**src/rtl/modulo_varredura_matriz.sv**
```systemverilog
// Row-scan driver for a 5x7 LED matrix: latches the character select once per
// frame, addresses the preset bank row by row and drives active-low rows with blanking.
module modulo_varredura_matriz #(
    parameter int DIV   = 4,
    parameter int BLANK = 1,
    parameter int NLIN  = 7
) (
    input  logic            clk,
    input  logic            reset_n,
    input  logic            en,
    input  logic [1:0]      HH,
    output logic [1:0]      hh_lat,
    output logic [2:0]      linha_idx,
    input  logic [4:0]      cl_in,
    output logic [NLIN-1:0] linhas,
    output logic [4:0]      colunas,
    output logic            fim_quadro
);

    localparam int CMAX = (DIV > BLANK) ? DIV : BLANK;
    localparam int CW   = (CMAX > 1) ? $clog2(CMAX) : 1;

    localparam logic [CW-1:0]   DIV_FIM   = CW'(DIV - 1);
    localparam logic [CW-1:0]   BLANK_FIM = CW'(BLANK - 1);
    localparam logic [2:0]      ULTIMA    = 3'(NLIN - 1);
    localparam logic [NLIN-1:0] TODAS_OFF = '1;

    typedef enum logic [1:0] {
        OCIOSO,
        ENDERECA,
        EXIBE,
        APAGA
    } estado_t;

    estado_t        estado;
    logic [CW-1:0]  cnt;

    always_ff @(posedge clk or negedge reset_n) begin
        if (!reset_n) begin
            estado     <= OCIOSO;
            cnt        <= '0;
            hh_lat     <= 2'b00;
            linha_idx  <= 3'd0;
            linhas     <= TODAS_OFF;
            colunas    <= 5'd0;
            fim_quadro <= 1'b0;
        end else begin
            fim_quadro <= 1'b0;
            case (estado)
                OCIOSO: begin
                    linhas  <= TODAS_OFF;
                    colunas <= 5'd0;
                    cnt     <= '0;
                    if (en) begin
                        estado    <= ENDERECA;
                        linha_idx <= 3'd0;
                        hh_lat    <= HH;
                    end
                end

                // cl_in has had a full cycle to settle on (hh_lat, linha_idx)
                ENDERECA: begin
                    colunas <= cl_in;
                    linhas  <= ~(NLIN'(1) << linha_idx);
                    cnt     <= '0;
                    estado  <= EXIBE;
                end

                EXIBE: begin
                    if (cnt == DIV_FIM) begin
                        linhas  <= TODAS_OFF;
                        colunas <= 5'd0;
                        cnt     <= '0;
                        estado  <= APAGA;
                    end else begin
                        cnt <= cnt + 1'b1;
                    end
                end

                APAGA: begin
                    if (cnt == BLANK_FIM) begin
                        cnt <= '0;
                        if (linha_idx < ULTIMA) begin
                            linha_idx <= linha_idx + 3'd1;
                            estado    <= ENDERECA;
                        end else begin
                            // Frame boundary: the only point besides OCIOSO where en and HH matter
                            fim_quadro <= 1'b1;
                            linha_idx  <= 3'd0;
                            if (en) begin
                                hh_lat <= HH;
                                estado <= ENDERECA;
                            end else begin
                                estado <= OCIOSO;
                            end
                        end
                    end else begin
                        cnt <= cnt + 1'b1;
                    end
                end

                default: begin
                    estado  <= OCIOSO;
                    linhas  <= TODAS_OFF;
                    colunas <= 5'd0;
                    cnt     <= '0;
                end
            endcase
        end
    end

endmodule

```
**config.mk**
```make
export PLATFORM = asap7
export DESIGN_NAME = modulo_varredura_matriz
export DESIGN_NICKNAME = d
export VERILOG_FILES = /design/src/rtl/modulo_varredura_matriz.sv
export SDC_FILE = /design/constraint.sdc
export NUM_CORES = 1
export LEC_CHECK = 0
export BUFFER_PORTS_ARGS = -buffer_cell BUFx2_ASAP7_75t_R
export CAP_MARGIN = 20
export CORE_UTILIZATION = 48
export CORNER = TC
export DETAILED_ROUTE_END_ITERATION = 7
export GPL_TIMING_DRIVEN = 0
export PLACE_DENSITY = 0.76
export SLEW_MARGIN = 20
export SYNTH_ARGS = -nofsm -noshare
export SYNTH_HDL_FRONTEND = slang
export SYNTH_SLANG_ARGS = --single-unit
```
**constraint.sdc**
```tcl
# times in ps, capacitances in fF
create_clock -name clk -period 200 [get_ports clk]
set_input_delay 40 -clock clk [delete_from_list [all_inputs] [get_ports clk]]
set_output_delay 40 -clock clk [all_outputs]
set_load 10 [all_outputs]
```
**asap7_excerpts/config.mk**
```make
# From asap7/config.mk (excerpt)
# The design's config.mk overrides what is set with ?=.
export DONT_USE_CELLS          = *x1p*_ASAP7* *xp*_ASAP7*
export DONT_USE_CELLS          += SDF* ICG*
export PLACE_DENSITY ?= 0.60
export MIN_ROUTING_LAYER       ?= M2
export MIN_CLK_ROUTING_LAYER   ?= M4
export MAX_ROUTING_LAYER       ?= M7
```
**asap7_excerpts/tech.lef**
```lef
# From asap7/lef/asap7_tech_1x_201209.lef (excerpt)
LAYER M1
  TYPE ROUTING ;
  DIRECTION VERTICAL ;
  PITCH 0.036 ;
  WIDTH 0.018 ;
END M1
LAYER M2
  TYPE ROUTING ;
  DIRECTION HORIZONTAL ;
  WIDTH 0.018 ;
  PITCH 0.045 0.036 ;
END M2
LAYER M3
  TYPE ROUTING ;
  DIRECTION VERTICAL ;
  PITCH 0.036 ;
  WIDTH 0.018 ;
END M3
LAYER M4
  TYPE ROUTING ;
  DIRECTION HORIZONTAL ;
  PITCH 0.048 ;
  WIDTH 0.024 ;
END M4
LAYER M5
  TYPE ROUTING ;
  DIRECTION VERTICAL ;
  PITCH 0.048 ;
  WIDTH 0.024 ;
END M5
LAYER M6
  TYPE ROUTING ;
  DIRECTION HORIZONTAL ;
  PITCH 0.064 ;
  WIDTH 0.032 ;
END M6
LAYER M7
  TYPE ROUTING ;
  DIRECTION VERTICAL ;
  PITCH 0.064 ;
  WIDTH 0.032 ;
  TYPE ROUTING ;
  DIRECTION VERTICAL ;
END M7
# From asap7/lef/asap7sc7p5t_28_R_1x_220121a.lef (excerpt)
SITE asap7sc7p5t
  CLASS CORE ;
  SIZE 0.054 BY 0.270 ;
END asap7sc7p5t
```
**asap7_excerpts/setRC.tcl**
```tcl
# From asap7/setRC.tcl (excerpt)
# Resistance in kohm and capacitance in fF, per um of wire. Final timing uses extracted values instead.
set_layer_rc -layer M2 -resistance 4.62311E-02 -capacitance 1.84542E-01
set_layer_rc -layer M3 -resistance 3.63251E-02 -capacitance 1.53955E-01
set_layer_rc -layer M4 -resistance 2.03083E-02 -capacitance 1.89434E-01
set_layer_rc -layer M5 -resistance 1.93005E-02 -capacitance 1.71593E-01
set_layer_rc -layer M6 -resistance 1.18619E-02 -capacitance 1.76146E-01
set_layer_rc -layer M7 -resistance 1.25311E-02 -capacitance 1.47030E-01
set_wire_rc -signal -resistance 3.23151E-02 -capacitance 1.73323E-01
set_wire_rc -clock -resistance 5.13971E-02 -capacitance 1.44549E-01
```
**asap7_excerpts/cells.lib**
```liberty
/* An excerpt, not the whole library; the values are those that the flow read. It holds, for a
   selection of cell families, the type with the most total area after synthesis of run 1. It also
   covers part of the worst setup path after synthesis of run 1. Delay tables are given for some
   arcs of that path, cut to the rows and columns near its slews and loads. Where several tables fit
   an arc's edges, the slowest sets its delay; tables that set no delay on this path are left out.
   Units and nominal conditions, the same in each file, are given once. Other cells, attributes and
   tables are omitted. */
/* asap7/lib/NLDM/asap7sc7p5t_AO_RVT_TT_nldm_211120.lib.gz */
library (asap7sc7p5t_AO_RVT_TT_nldm_211120) {
  delay_model : table_lookup;
  capacitive_load_unit (1,ff);
  leakage_power_unit : "1pW";
  time_unit : "1ps";
  voltage_unit : "1V";
  nom_temperature : 25;
  nom_voltage : 0.7;
  operating_conditions (PVT_0P7V_25C) {
    process : 1;
    temperature : 25;
    voltage : 0.7;
  }
  cell (AOI22x1_ASAP7_75t_R) {
    area : 0.1458;
    leakage_power () {
      value : 176.342;
    }
    pin (Y) {
      direction : output;
      function : "(!A1 * !B1) + (!A1 * !B2) + (!A2 * !B1) + (!A2 * !B2)";
    }
    pin (A1) {
      direction : input;
      capacitance : 1.07125;
    }
    pin (A2) {
      direction : input;
      capacitance : 1.20547;
    }
    pin (B1) {
      direction : input;
      capacitance : 0.977455;
    }
    pin (B2) {
      direction : input;
      capacitance : 1.12135;
    }
  }
}
/* asap7/lib/NLDM/asap7sc7p5t_INVBUF_RVT_TT_nldm_220122.lib.gz */
library (asap7sc7p5t_INVBUF_RVT_TT_nldm_211120) {
  lu_table_template (delay_template_7x7_x1) {
    variable_1 : input_net_transition;
    variable_2 : total_output_net_capacitance;
  }
  cell (INVx1_ASAP7_75t_R) {
    area : 0.04374;
    leakage_power () {
      value : 51.1588;
    }
    pin (Y) {
      direction : output;
      function : "!A";
      timing () {
        related_pin : "A";
        timing_sense : negative_unate;
        timing_type : combinational;
        cell_fall (delay_template_7x7_x1) {
          index_1 ("40, 80");
          index_2 ("5.76, 11.52");
          values ( \
            "35.049, 53.655", \
            "47.1425, 68.0362" \
          );
        }
      }
    }
    pin (A) {
      direction : input;
      capacitance : 0.619928;
    }
  }
}
/* asap7/lib/NLDM/asap7sc7p5t_OA_RVT_TT_nldm_211120.lib.gz */
library (asap7sc7p5t_OA_RVT_TT_nldm_211120) {
  lu_table_template (delay_template_7x7_x1) {
    variable_1 : input_net_transition;
    variable_2 : total_output_net_capacitance;
  }
  cell (OAI21x1_ASAP7_75t_R) {
    area : 0.11664;
    pin (Y) {
      direction : output;
      function : "(!A1 * !A2) + (!B)";
      timing () {
        related_pin : "B";
        timing_sense : negative_unate;
        timing_type : combinational;
        when : "(!A1 * A2)";
        cell_rise (delay_template_7x7_x1) {
          index_1 ("5, 10, 20");
          index_2 ("0.72, 1.44");
          values ( \
            "5.88369, 7.38164", \
            "7.60253, 9.22537", \
            "10.0604, 12.2765" \
          );
        }
      }
    }
    pin (A1) {
      direction : input;
      capacitance : 1.1124;
    }
    pin (A2) {
      direction : input;
      capacitance : 0.952497;
    }
    pin (B) {
      direction : input;
      capacitance : 1.25069;
    }
  }
}
/* asap7/lib/NLDM/asap7sc7p5t_SEQ_RVT_TT_nldm_220123.lib */
library (asap7sc7p5t_SEQ_RVT_TT_nldm_220123) {
  lu_table_template (delay_template_7x7) {
    variable_1 : input_net_transition;
    variable_2 : total_output_net_capacitance;
  }
  cell (DFFASRHQNx1_ASAP7_75t_R) {
    area : 0.37908;
    leakage_power () {
      value : 288.555;
    }
    pin (QN) {
      direction : output;
      function : "IQN";
      timing () {
        related_pin : "CLK";
        timing_sense : non_unate;
        timing_type : rising_edge;
        cell_rise (delay_template_7x7) {
          index_1 ("5, 10");
          index_2 ("2.88, 5.76");
          values ( \
            "65.0016, 79.1087", \
            "66.7304, 80.8384" \
          );
        }
      }
    }
    pin (CLK) {
      direction : input;
      capacitance : 0.462899;
    }
    pin (D) {
      direction : input;
      capacitance : 0.561679;
    }
    pin (RESETN) {
      direction : input;
      capacitance : 0.73979;
    }
    pin (SETN) {
      direction : input;
      capacitance : 1.07945;
    }
    ff (IQN,IQNN) {
      clear : "!SETN";
      clocked_on : "CLK";
      next_state : "!D";
      preset : "!RESETN";
    }
  }
}
/* asap7/lib/NLDM/asap7sc7p5t_SIMPLE_RVT_TT_nldm_211120.lib.gz */
library (asap7sc7p5t_SIMPLE_RVT_TT_nldm_211120) {
  lu_table_template (delay_template_7x7_x1) {
    variable_1 : input_net_transition;
    variable_2 : total_output_net_capacitance;
  }
  cell (OR5x2_ASAP7_75t_R) {
    area : 0.13122;
    pin (Y) {
      direction : output;
      function : "(A) + (B) + (C) + (D) + (E)";
      timing () {
        related_pin : "B";
        timing_sense : positive_unate;
        timing_type : combinational;
        cell_fall (delay_template_7x7_x1) {
          index_1 ("20, 40, 80");
          index_2 ("1.44, 2.88");
          values ( \
            "53.7665, 58.9622", \
            "58.1255, 63.3249", \
            "66.9736, 72.2457" \
          );
        }
      }
    }
    pin (A) {
      direction : input;
      capacitance : 0.517105;
    }
    pin (B) {
      direction : input;
      capacitance : 0.469478;
    }
    pin (C) {
      direction : input;
      capacitance : 0.467634;
    }
    pin (D) {
      direction : input;
      capacitance : 0.469152;
    }
    pin (E) {
      direction : input;
      capacitance : 0.506193;
    }
  }
}
```
=== Word level (Yosys, flattened, before mapping) ===
Cells that the tools add are included.
W data, S select, Z words.

* Order comparisons: 1
* Reduce and logical (&&, ||, !) cells: 9
* $add $sub $neg: 2
* Eq/ne operators: 8
* Bitwise operators: 1
* Muxes and demuxes: 24
* Shifts and indexed selects: 1

{| class="wikitable"
|+ Operators by type and width
! operator !! count
|-
| $pmux W7 S3 || 1
|-
| $mux W2 || 8
|-
| $pmux W5 S3 || 1
|-
| $mux W3 || 3
|-
| $reduce_and A3 Y1 || 3
|-
| $ne A2 B2 Y1 const B || 4
|-
| $pmux W2 S4 || 1
|-
| $mux W7 || 1
|-
| $not A7 Y7 || 1
|-
| $shl A1 B3 Y7 const A || 1
|-
| $eq A2 B2 Y1 const B || 3
|-
| $pmux W2 S3 || 1
|-
| $pmux W3 S2 || 1
|-
| $mux W1 || 5
|-
| $mux W5 || 1
|-
| $logic_not A2 Y1 || 2
|-
| $pmux W2 S2 || 1
|-
| $add A3 B1 Y3 const B || 1
|-
| $lt A3 B3 Y1 const B || 1
|-
| $reduce_bool A3 Y1 || 1
|-
| $add A2 B1 Y2 const B || 1
|-
| $eq A2 B1 Y1 const B || 1
|-
| $reduce_and A2 Y1 || 1
|-
| $reduce_bool A2 Y1 || 1
|-
| $reduce_or A2 Y1 || 1
|}

* Output and inout bits: 18
* Bits in registers: 22

=== Logic depth before layout (Yosys ltp) ===
Gate-level depths: netlist of run 1.

* Word-level depth: 4
* Depth in mapped cells: 5

=== Worst setup path before layout of run 1 ===
Ideal clock, no wire load.

* Path kind: flip-flop to flip-flop
* Start: reg linha_idx[1]
* End: reg linha_idx[1]
* Path slack: -32.1 ps
* Data arrival time: 204.2 ps
* Stages on the path, launching flop included: 4
* Path buffers: 0
* Library setup time: 27.8 ps
* Cells stage by stage: DFFASRHQNx1 INVx1 OR5x2 OAI21x1

* Longest elaborated chain between the ends: 4
* Elaborated cells on any way between the ends: 5
* Those cells by class: add/sub: 1; order compare: 1; mux: 3

{| class="wikitable"
|+ RTL lines
! item !! RTL line !! text
|-
| start: declaration || 13 || <nowiki>output logic [2:0] linha_idx,</nowiki>
|-
| start signal: assignment || 84 || <nowiki>linha_idx <= linha_idx + 3'd1;</nowiki>
|-
| $add A3 B1 Y3 / $lt A3 B3 Y1 (equally long branches) || 84, 83 ||
|-
| $mux W3 * || 83 || <nowiki>if (linha_idx < ULTIMA) begin</nowiki>
|-
| $mux W3 * || 81 || <nowiki>if (cnt == BLANK_FIM) begin</nowiki>
|-
| $pmux W3 S2 * || 49 || <nowiki>case (estado)</nowiki>
|}

Mark *: on every way between the ends. The rest lies on a longest branch, timed or not. The select of a mux whose other input is x is not followed.
A chain may end at the register's enable or synchronous reset.

=== Final worst setup path of run 1 ===
* Start: reg estado[0]
* End: reg hh_lat[1]

* Longest elaborated chain between the ends: 3
* Elaborated cells on any way between the ends: 7
* Those cells by class: eq/ne: 3; mux: 1; reduce/logical: 3

{| class="wikitable"
|+ RTL lines
! item !! RTL line !! text
|-
| start: declaration || 35 || <nowiki>estado_t estado;</nowiki>
|-
| start signal: assignment || 40 || <nowiki>estado <= OCIOSO;</nowiki>
|-
| start signal: assignment || 55 || <nowiki>estado <= ENDERECA;</nowiki>
|-
| start signal: assignment || 66 || <nowiki>estado <= EXIBE;</nowiki>
|-
| $eq A2 B2 Y1 / $logic_not A2 Y1 (equally long branches) || 49 ||
|-
| $ne A2 B2 Y1 (no line) / $reduce_bool A2 Y1 (equally long branches) || - ||
|-
| $reduce_and A3 Y1 (no line) || - ||
|-
| end signal: assignment || 42 || <nowiki>hh_lat <= 2'b00;</nowiki>
|-
| end signal: assignment || 57 || <nowiki>hh_lat <= HH;</nowiki>
|-
| end signal: assignment || 91 || <nowiki>hh_lat <= HH;</nowiki>
|-
| end: declaration || 12 || <nowiki>output logic [1:0] hh_lat,</nowiki>
|}

Parallel ways exist; a longest one is shown, timed or not.

=== Use of the excerpt's cells after synthesis of run 1 ===
{| class="wikitable"
|+ Instances and area
! cell !! count !! area of all instances (µm²)
|-
| DFFASRHQNx1 || 22 || 8.340
|-
| AOI22x1 || 8 || 1.166
|-
| INVx1 || 24 || 1.050
|-
| OAI21x1 || 4 || 0.467
|-
| OR5x2 || 1 || 0.131
|-
| other types (19) || 43 || 4.359
|-
| all cells || 102 || 15.513
|}

=== Slew, load and delay along the worst setup path after synthesis of run 1 ===
Ideal clock, no wire load.

* Path kind: flip-flop to flip-flop
* Launch clock arrival: 0.0 ps

{| class="wikitable"
|+ Arc by arc
! cell !! pins !! edges !! slew at the input (ps) !! fanout !! load (fF) !! cell delay (ps)
|-
| DFFASRHQNx1 || CLK to QN || rise to rise || 0.0 || 6 || 4.63 || 71.8
|-
| INVx1 || A to Y || rise to fall || 53.8 || 3 || 10.94 || 56.7
|-
| OR5x2 || B to Y || fall to fall || 79.5 || 1 || 1.25 || 66.2
|-
| OAI21x1 || B to Y || fall to rise || 20.0 || 1 || 0.56 || 9.6
|}

* Data arrival time: 204.2 ps
* Data required time: 172.2 ps
* Path slack: -32.1 ps

==> results.py, run 1 <==
metrics = {
    "run_status": {
        "status": "finished, violations left",
        "failed_checks": "negative setup slack",
    },
    "sta": {
        "period_share_pct": 109.4,
        "fmax_mhz": 4570,
        "whs_ps": 3.039,
        "tns_ps": -106.8,
        "worstMarginPinSlew_ps": 111.5,
        "relSlewSlack_pct": 65.17,
        "fin_ws_ps": -18.80,
        "skew_ps": 4.287,
        "setup_violations": 14,
        "rsz0062_at_grt": "true",
        "final-hold-violation-count": 0,
        "report.final.slew_viol_count": 0,
        "min_period_ps": 218.8,
    },
    "drt": {
        "drt_iter0_drc": 25,
        "drt_wl_total_um": 313,
        "via_per_inst": 5.597,
        "route.detailed.drc": 0,
        "wire_per_inst_um": 1.416,
        "drt_first_pass_iters": 2,
        "num_vias": 1237,
        "ant_nets": 0,
    },
    "floorplanning": {
        "die_x_um": 7.684,
        "io_pins": 28,
        "start_util_pct": 51.15,
        "die_height_um": 7.684,
        "die_area_um2": 59.04,
        "core_um2": 30.33,
        "row_count": 20,
    },
    "clock_tree": {
        "cts_buffer_depth": 2,
        "clockRootBuffer": "BUFx2",
        "cts_buffers": 3,
        "cts_tree": "built",
        "htreeDepth": 1,
        "clkLatencyLatePin_ps": 48,
        "clkSinkCount": 22,
        "cts.clk_slew.worst_paths_ps": 38,
    },
    "layout": {
        "layout.cells.non_filler": 221,
        "finalNetCount": 192,
        "layout_commonest_cell": "BUFx3",
        "design_area_um2": 23.87,
        "area_delta_synth_final_pct": 53.85,
        "drive_gt1_share_pct": 49.17,
        "final_cell_mix": "BUFx3, BUFx6f, DFFASRHQNx1, TIEHIx1, INVx1",
        "final_util_pct": 78.70,
        "num_antenna_cells": 0,
    },
    "yosys": {
        "synth_cell_types": 24,
        "synth_seq_area_share_pct": 53.76,
        "syn_area_per_cell_um2": 0.1521,
        "syn_inst": 102,
        "ys.warnings.count": 1,
        "netlist_area_um2": 15.51,
        "synth_seq_cells": 22,
    },
    "power": {
        "p_leak_nw": 22.76,
        "p_sw_share_pct": 44.49,
        "powerDensity_mw_per_mm2": 31960,
        "seqPwrFrac_pct": 26.1,
        "p_comb_share_pct": 66.3,
        "report.power.total_uw": 762.8,
        "internal_power_uw": 423.4,
        "power_frac_clock_pct": 7.6,
        "power_switching_uw": 339.4,
        "ir_worst_vdd_mv": 21.67,
    },
    "place": {
        "place_ws_ps": -20.89,
        "place_congestion": 0.5147,
        "dp.cells": 190,
        "dpl.hpwl_um": 216.1,
        "placed_area_um2": 19.68,
        "port_buffers": 27,
    },
    "worst_hold_path": {
        "hold_path.class": "in -> reg",
        "hold_depth": 2,
        "hold_path_end": "colunas[0]$_DFFE_PN0P_",
        "hold_start": "cl_in[0]",
    },
    "job": {
        "maxCapViolCount": 0,
    },
    "global_routing": {
        "grt_pass1_vias": 1210,
        "grt_start_max_net_pins": 23,
        "overflow": 0,
        "grt_pass1_wl_um": 519,
        "grtUsageTotal_pct": 6.771,
    },
    "critical_path": {
        "required_ps": 246,
        "worstRegToRegCells": 5,
        "cp_max_fo": 5,
        "arrival_ps": 265,
        "worstSetupStartpointType": "flop",
        "r2r-end": "hh_lat[1]$_DFFE_PN0P_",
        "worstSetupEndpointType": "flop",
        "worstSetupPathType": "reg -> reg",
        "r2r_slack_ps": -19,
        "r2r-start": "estado[0]$_DFFE_PN0P_",
    },
}
layer usage:
metal	share of wire, %	wire length [um]	vias to the layer above	global-route usage (%)
M2	33	104	660	13.82
M7	0	0	-	0
M6	0	0	0	0
M5	5.1	16	0	3.030
M1	-	-	479	-
M4	8.6	27	18	2.403
M3	52	164	80	13.93
final cells by class:
| class | instances | area [um2] |
|---|---|---|
| Inverter | 24 | 1.137 |
| Sequential cell | 22 | 8.340 |
| Clock buffer | 3 | 0.2187 |
| Timing Repair Buffer | 54 | 5.672 |
| Buffer | 4 | 0.5249 |
| Multi-Input combinational cell | 51 | 5.774 |
| Fill cell | 147 | 6.459 |
| Clock inverter | 1 | 0.07290 |
| Tap cell | 40 | 1.166 |
| Tie cell | 22 | 0.9623 |
registers in the layout, summed over array words and instances, names as in the netlist:
signal and flops:
cnt 2, colunas 5, estado 2, fim_quadro 1
hh_lat 2, linha_idx 3, linhas 7
cell families after synthesis:
logic type / count (synthesis) / synth area share, %
xor gates and xnor gates: 1 / 1.034
and+or+nand+nor: 24 / 14.19
buffers and inverters: 28 / 9.586
DFF: 22 / 53.76
AOI/OAI and AO/OA: 26 / 21.15
other: 1 / 0.2820
worst max-delay path by stage:
| stage | start | to | cells past startpoint |
|---|---|---|---|
| 3_5_place_dp | estado[0]$_DFFE_PN0P_ | hh_lat[0]$_DFFE_PN0P_ | 5 |
| 4_1_cts | estado[0]$_DFFE_PN0P_ | hh_lat[0]$_DFFE_PN0P_ | 5 |
| 6_report | estado[0]$_DFFE_PN0P_ | hh_lat[1]$_DFFE_PN0P_ | 5 |
| 2_1_floorplan | estado[0]$_DFFE_PN0P_ | hh_lat[0]$_DFFE_PN0P_ | 5 |
| 3_3_place_gp | estado[0]$_DFFE_PN0P_ | hh_lat[1]$_DFFE_PN0P_ | 5 |
| 5_1_grt | estado[1]$_DFFE_PN0P_ | linha_idx[0]$_DFFE_PN0P_ | 4 |
what timing repair did:
item	4_1_cts	5_1_grt
hold buffers	1	1
setup buffers	16	9
gates resized for setup	35	27
endpoints found under the setup margin	32	24
pin swaps	2	6
endpoints found under the hold margin	2	1
cells in the mapped netlist:
library cell / number / share of area (%)
OR4x1: 1 / 0.66
DFFASRHQNx1: 22 / 54
OR5x1: 1 / 0.75
BUFx6f: 2 / 1.9
OA211x2: 3 / 2.3
BUFx2: 2 / 0.94
OR2x2: 3 / 1.7
NOR2x1: 3 / 1.7
AND2x2: 8 / 4.5
OA21x2: 1 / 0.66
TIEHIx1: 1 / 0.28
OR5x2: 1 / 0.85
AO21x2: 2 / 1.3
AND3x1: 4 / 2.3
AOI22x1: 8 / 7.5
AO221x1: 1 / 0.94
AO32x1: 6 / 4.5
INVx1: 24 / 6.8
AND4x1: 1 / 0.66
OA22x2: 1 / 0.94
OAI21x1: 4 / 3.0
NAND2x1: 1 / 0.56
XOR2x2: 1 / 1.0
OR3x1: 1 / 0.56
power groups by stage:
stage                     Clock, mW  Sequential [mW]  Combinational (mW)
final                        0.0577            0.199               0.506
after floorplan                   0            0.208               0.319
after global routing         0.0619            0.201               0.524
after global placement            0            0.212               0.372
after CTS                    0.0586            0.197               0.453
after detailed placement          0            0.213               0.377
critical path, cell delays in order, from the launching register on:
cell and delay (ps):
DFFASRHQNx1 76, BUFx6f 27, OR2x2 24, OA21x2 27, OA211x2 37, AO21x2 26
No activity file was read; power rests on OpenSTA's default activity.
==> run 2, diff against run 1 <==
- SKIP_CTS_REPAIR_TIMING: not set -> 1
==> run 2 against run 1 <==
Net effect:
- the flow still finishes with violations (negative setup slack)
- first-iteration DRC count shrank 36%
- die area is the same
- hold slack lost 1.2 ps
- critical path type is now reg -> out
- largest cell class unchanged
==> results.py, run 2 (synthesis results as in run 1) <==
metrics = {
    "place": {
        "port_buffers": 27,
        "dp.cells": 190,
        "place_congestion": 0.5147,
        "place_ws_ps": -20.89,
        "dpl.hpwl_um": 216.1,
        "placed_area_um2": 19.68,
    },
    "power": {
        "p_leak_nw": 21.89,
        "ir_worst_vdd_mv": 19.78,
        "report.power.total_uw": 751.4,
        "powerDensity_mw_per_mm2": 32030,
    },
    "layout": {
        "finalNetCount": 188,
        "area_delta_synth_final_pct": 51.22,
        "seq_area_um2": 8.340,
        "num_antenna_cells": 0,
        "design_area_um2": 23.46,
        "largest_reg_flops": 7,
        "final_cell_mix": "DFFASRHQNx1, TIEHIx1, BUFx6f, BUFx3, INVx1",
        "multi_input_area_um2": 5.774,
        "final_util_pct": 77.36,
        "largestRegisters": "linhas (7), colunas (5), linha_idx (3)",
        "layout.cells.non_filler": 217,
        "nFillCells": 153,
        "top_register": "linhas",
        "drive_gt1_share_pct": 48.59,
    },
    "drt": {
        "drt_wl_total_um": 304,
        "ant_nets": 0,
        "drt_iter0_drc": 16,
        "drt_first_pass_iters": 2,
        "via_per_inst": 5.627,
        "wire_per_inst_um": 1.401,
        "route.detailed.drc": 0,
        "num_vias": 1221,
    },
    "floorplanning": {
        "die_height_um": 7.684,
        "die_x_um": 7.684,
        "core_um2": 30.33,
        "row_count": 20,
        "die_area_um2": 59.04,
        "io_pins": 28,
        "start_util_pct": 51.15,
    },
    "critical_path": {
        "cp_max_fo": 6,
        "worstSetupEndpointType": "output pin",
        "required_ps": 160,
        "critPathSlowestCell": "DFFASRHQNx1",
        "worstSetupPathType": "reg -> out",
        "arrival_ps": 184,
        "worstSetupStartpointType": "flop",
        "worstPathCellList": "INVx2, BUFx6f",
        "cpPeakStageDelay_ps": 86,
    },
    "sta": {
        "whs_ps": 1.863,
        "fin_ws_ps": -24.23,
        "skew_ps": 5.067,
        "final-hold-violation-count": 0,
        "tns_ps": -156.6,
        "period_share_pct": 112.1,
        "relSlewSlack_pct": 65.20,
        "fmax_mhz": 4460,
        "min_period_ps": 224.2,
        "report.final.slew_viol_count": 0,
        "worstMarginPinSlew_ps": 111.4,
        "rsz0062_at_grt": "true",
        "setup_violations": 13,
    },
    "clock_tree": {
        "cts_buffers": 3,
        "clkLatencyLatePin_ps": 49,
        "cts.clk_slew.worst_paths_ps": 40,
        "clockRootBuffer": "BUFx2",
        "clkSinkCount": 22,
        "cts_tree": "built",
        "cts_buffer_depth": 2,
        "htreeDepth": 1,
    },
    "global_routing": {
        "grt_pass1_vias": 1103,
        "grtUsageTotal_pct": 6.240,
        "grt_start_max_net_pins": 23,
        "grt_pass1_wl_um": 479,
        "overflow": 0,
    },
    "job": {
        "maxCapViolCount": 0,
    },
    "run_status": {
        "failed_checks": "negative setup slack",
        "status": "finished, violations left",
    },
    "worst_hold_path": {
        "hold_path.class": "in -> reg",
    },
}
run 2: cell count changes in the layout (fill, tap and decap cells not counted):
cell	before	now
BUFx3	25	21
AND3x1	3	4
AND3x2	1	0
BUFx2	14	15
BUFx6f	22	21
INVx1	19	18
INVx2	4	5
OR3x1	1	0
OR3x2	0	1
run 2: worst paths after layout:
check | cells after the start | from | end | slack [ps]
max | 2 | linha_idx[1]$_DFFE_PN0P_ | linha_idx[1] | -24
min | 2 | cl_in[0] | colunas[0]$_DFFE_PN0P_ | 2
max reg2reg | 4 | estado[0]$_DFFE_PN0P_ | linha_idx[1]$_DFFE_PN0P_ | -24
min reg2reg | 2 | linhas[1]$_DFFE_PN1P_ | linhas[1]$_DFFE_PN1P_ | 68
max in group asynchronous | 2 | reset_n | linhas[6]$_DFFE_PN1P_ | 126
min in group asynchronous | 2 | reset_n | hh_lat[1]$_DFFE_PN0P_ | 13
run 2: routing by layer:
layer | wire length (um) | global-route usage, % | part of all wire, % | vias up
M7 | 0 | 0 | 0 | -
M6 | 0 | 0 | 0 | 0
M5 | 14 | 3.030 | 4.6 | 0
M4 | 23 | 2.473 | 7.6 | 17
M3 | 160 | 12.38 | 53 | 71
M2 | 106 | 12.84 | 35 | 662
M1 | - | - | - | 471
run 2: final cells by class:
| cell class | count | share of cell area [%] |
|---|---|---|
| inverter | 24 | 4.910 |
| clock inverter | 1 | 0.3108 |
| tie | 22 | 4.102 |
| sequential | 22 | 35.55 |
| timing repair buffer | 50 | 22.68 |
| buffer | 4 | 1.927 |
| clock buffer | 3 | 0.9323 |
| multi-input combinational | 51 | 24.61 |
| tap | 40 | 4.972 |
run 2: report_power, final:
part / leakage (nW) / switching [mW] / total [mW] / internal, mW
clock network: 0.281 / 0.0409 / 0.0586 / 0.0177
logic: 17.8 / 0.268 / 0.491 / 0.223
registers: 3.83 / 0.0294 / 0.202 / 0.172
total: 21.9 / 0.338 / 0.751 / 0.413
run 2: worst max-delay path, delay by kind of cell, from the launching register on:
| kind | cells | cell delay (ps) |
|---|---|---|
| buf+inv | 2 | 48 |
| flops | 1 | 86 |
==> run 3, diff against run 2 <==
- GPL_TIMING_DRIVEN: 0 -> 1
==> run 3 against run 2 <==
Net effect:
- the flow finishes with violations (negative hold slack, negative setup slack)
- combinational power is 9.4% higher
- clock skew is 1.3 ps lower
- flip-flop and latch count stayed put
- final area is 4.7% higher
==> results.py, run 3 (synthesis results as in run 1) <==
metrics = {
    "sta": {
        "report.final.slew_viol_count": 0,
        "rsz0062_at_grt": "true",
        "whs_ps": -0.2265,
        "period_share_pct": 109.8,
        "fmax_mhz": 4555,
        "final-hold-violation-count": 2,
        "tns_ps": -115.6,
        "relSlewSlack_pct": 65.89,
        "setup_violations": 15,
        "worstMarginPinSlew_ps": 109.1,
        "skew_ps": 3.730,
        "fin_ws_ps": -19.55,
        "min_period_ps": 219.6,
    },
    "run_status": {
        "failed_checks": "negative hold slack, negative setup slack",
        "status": "finished, violations left",
    },
    "clock_tree": {
        "cts_tree": "built",
        "htreeDepth": 1,
        "clockRootBuffer": "BUFx2",
        "clkLatencyLatePin_ps": 47,
        "cts_buffers": 3,
        "cts.clk_slew.worst_paths_ps": 38,
        "cts_buffer_depth": 2,
        "clkSinkCount": 22,
    },
    "layout": {
        "layout.cells.non_filler": 229,
        "largest_reg_flops": 7,
        "num_antenna_cells": 0,
        "area_delta_synth_final_pct": 58.37,
        "finalNetCount": 200,
        "top_register": "linhas",
        "drive_gt1_share_pct": 50.79,
        "layout_commonest_cell": "BUFx3",
        "final_util_pct": 81.01,
        "largestRegisters": "linhas (7), colunas (5), linha_idx (3)",
        "final_cell_mix": "BUFx3, DFFASRHQNx1, TIEHIx1",
    },
    "place": {
        "port_buffers": 27,
        "place_congestion": 0.4890,
        "dp.cells": 199,
        "dpl.hpwl_um": 218.5,
    },
    "critical_path": {
        "r2r-end": "linha_idx[1]$_DFFE_PN0P_",
        "worstSetupEndpointType": "output pin",
        "r2r-start": "estado[0]$_DFFE_PN0P_",
        "worstRegToRegCells": 4,
        "worstSetupPathType": "reg -> out",
        "required_ps": 160,
        "arrival_ps": 180,
        "cp_max_fo": 3,
        "r2r_slack_ps": -15,
        "worstSetupStartpointType": "flop",
    },
    "drt": {
        "route.detailed.drc": 0,
        "wl_m2_um": 114,
        "dr_wl_m4_um": 31,
        "num_vias": 1255,
        "drt_first_pass_iters": 3,
        "dr_wl_m3_um": 176,
        "wire_per_inst_um": 1.441,
        "via_per_inst": 5.480,
        "drt_wl_total_um": 330,
        "ant_nets": 0,
        "drt_iter0_drc": 41,
    },
    "job": {
        "maxCapViolCount": 0,
    },
    "worst_hold_path": {
        "hold_path.class": "in -> async",
    },
    "floorplanning": {
        "row_count": 20,
        "die_x_um": 7.684,
        "die_height_um": 7.684,
        "start_util_pct": 51.15,
        "core_um2": 30.33,
        "io_pins": 28,
        "die_area_um2": 59.04,
    },
    "global_routing": {
        "grtUsageTotal_pct": 6.106,
        "grt_pass1_vias": 1068,
        "grt_start_max_net_pins": 23,
        "grt_pass1_wl_um": 476,
        "overflow": 0,
    },
    "power": {
        "p_leak_nw": 23.93,
        "powerDensity_mw_per_mm2": 32730,
        "ir_worst_vdd_mv": 21.55,
    },
}
[run 3: cell count changes in the layout (fill, tap and decap cells not counted), moves of 2 or more]
cell,change
INVx2,-5
BUFx3,+16
INVx1,+3
BUFx6f,-2
BUFx2,-3
[run 3: through the flow]
step | instance area, um2 | power [mW] | setup WS [ps]
after global routing | 24.57 | 0.8275 | -24.69
after global placement | 20.38 | 0.6104 | -8.040
after detailed placement | 20.38 | 0.6140 | -10.99
final | 24.57 | 0.8042 | -19.55
after CTS | 20.78 | 0.6825 | -39.52
after floorplan | 16.55 | 0.5270 | -10.55
[run 3: worst max-delay path by stage]
stage	startpoint	to	slack, ps	cells after the start
final	linha_idx[2]$_DFFE_PN0P_	linha_idx[2]	-20	3
after global placement	estado[1]$_DFFE_PN0P_	hh_lat[1]$_DFFE_PN0P_	-8	5
after global routing	linha_idx[2]$_DFFE_PN0P_	linha_idx[2]	-25	3
after CTS	linha_idx[1]$_DFFE_PN0P_	linha_idx[1]	-40	3
after floorplan	estado[0]$_DFFE_PN0P_	hh_lat[0]$_DFFE_PN0P_	-11	5
after detailed placement	estado[1]$_DFFE_PN0P_	hh_lat[1]$_DFFE_PN0P_	-11	5
[run 3: area by class of cell]
type,instances,area [um2]
Clock buffer,4,0.3937
Tie cell,22,0.9623
Timing Repair Buffer,66,6.780
Sequential cell,22,8.340
Fill cell,131,5.759
Inverter,24,1.137
Multi-Input combinational cell,51,5.788
Tap cell,40,1.166
[run 3: layer usage]
metal | global-route usage [%] | vias up | part of all wire [%]
M7 | 0 | - | 0
M1 | - | 495 | -
M4 | 2.191 | 15 | 9.4
M3 | 11.79 | 91 | 53
M2 | 14.25 | 654 | 35
M6 | 0 | 0 | 0
M5 | 1.804 | 0 | 2.4
[run 3: power by group]
| part | leakage, nW | switching, mW | internal, mW |
|---|---|---|---|
| Combinational | 19.7 | 0.283 | 0.253 |
| Sequential | 3.83 | 0.0235 | 0.172 |
| Clock | 0.443 | 0.0395 | 0.0323 |
| Total | 23.9 | 0.346 | 0.458 |
[run 3: critical path, stage by stage, from the launching register on]
cell	delay, ps
DFFASRHQNx1	71
BUFx3	28
INVx3	9
BUFx6f	21
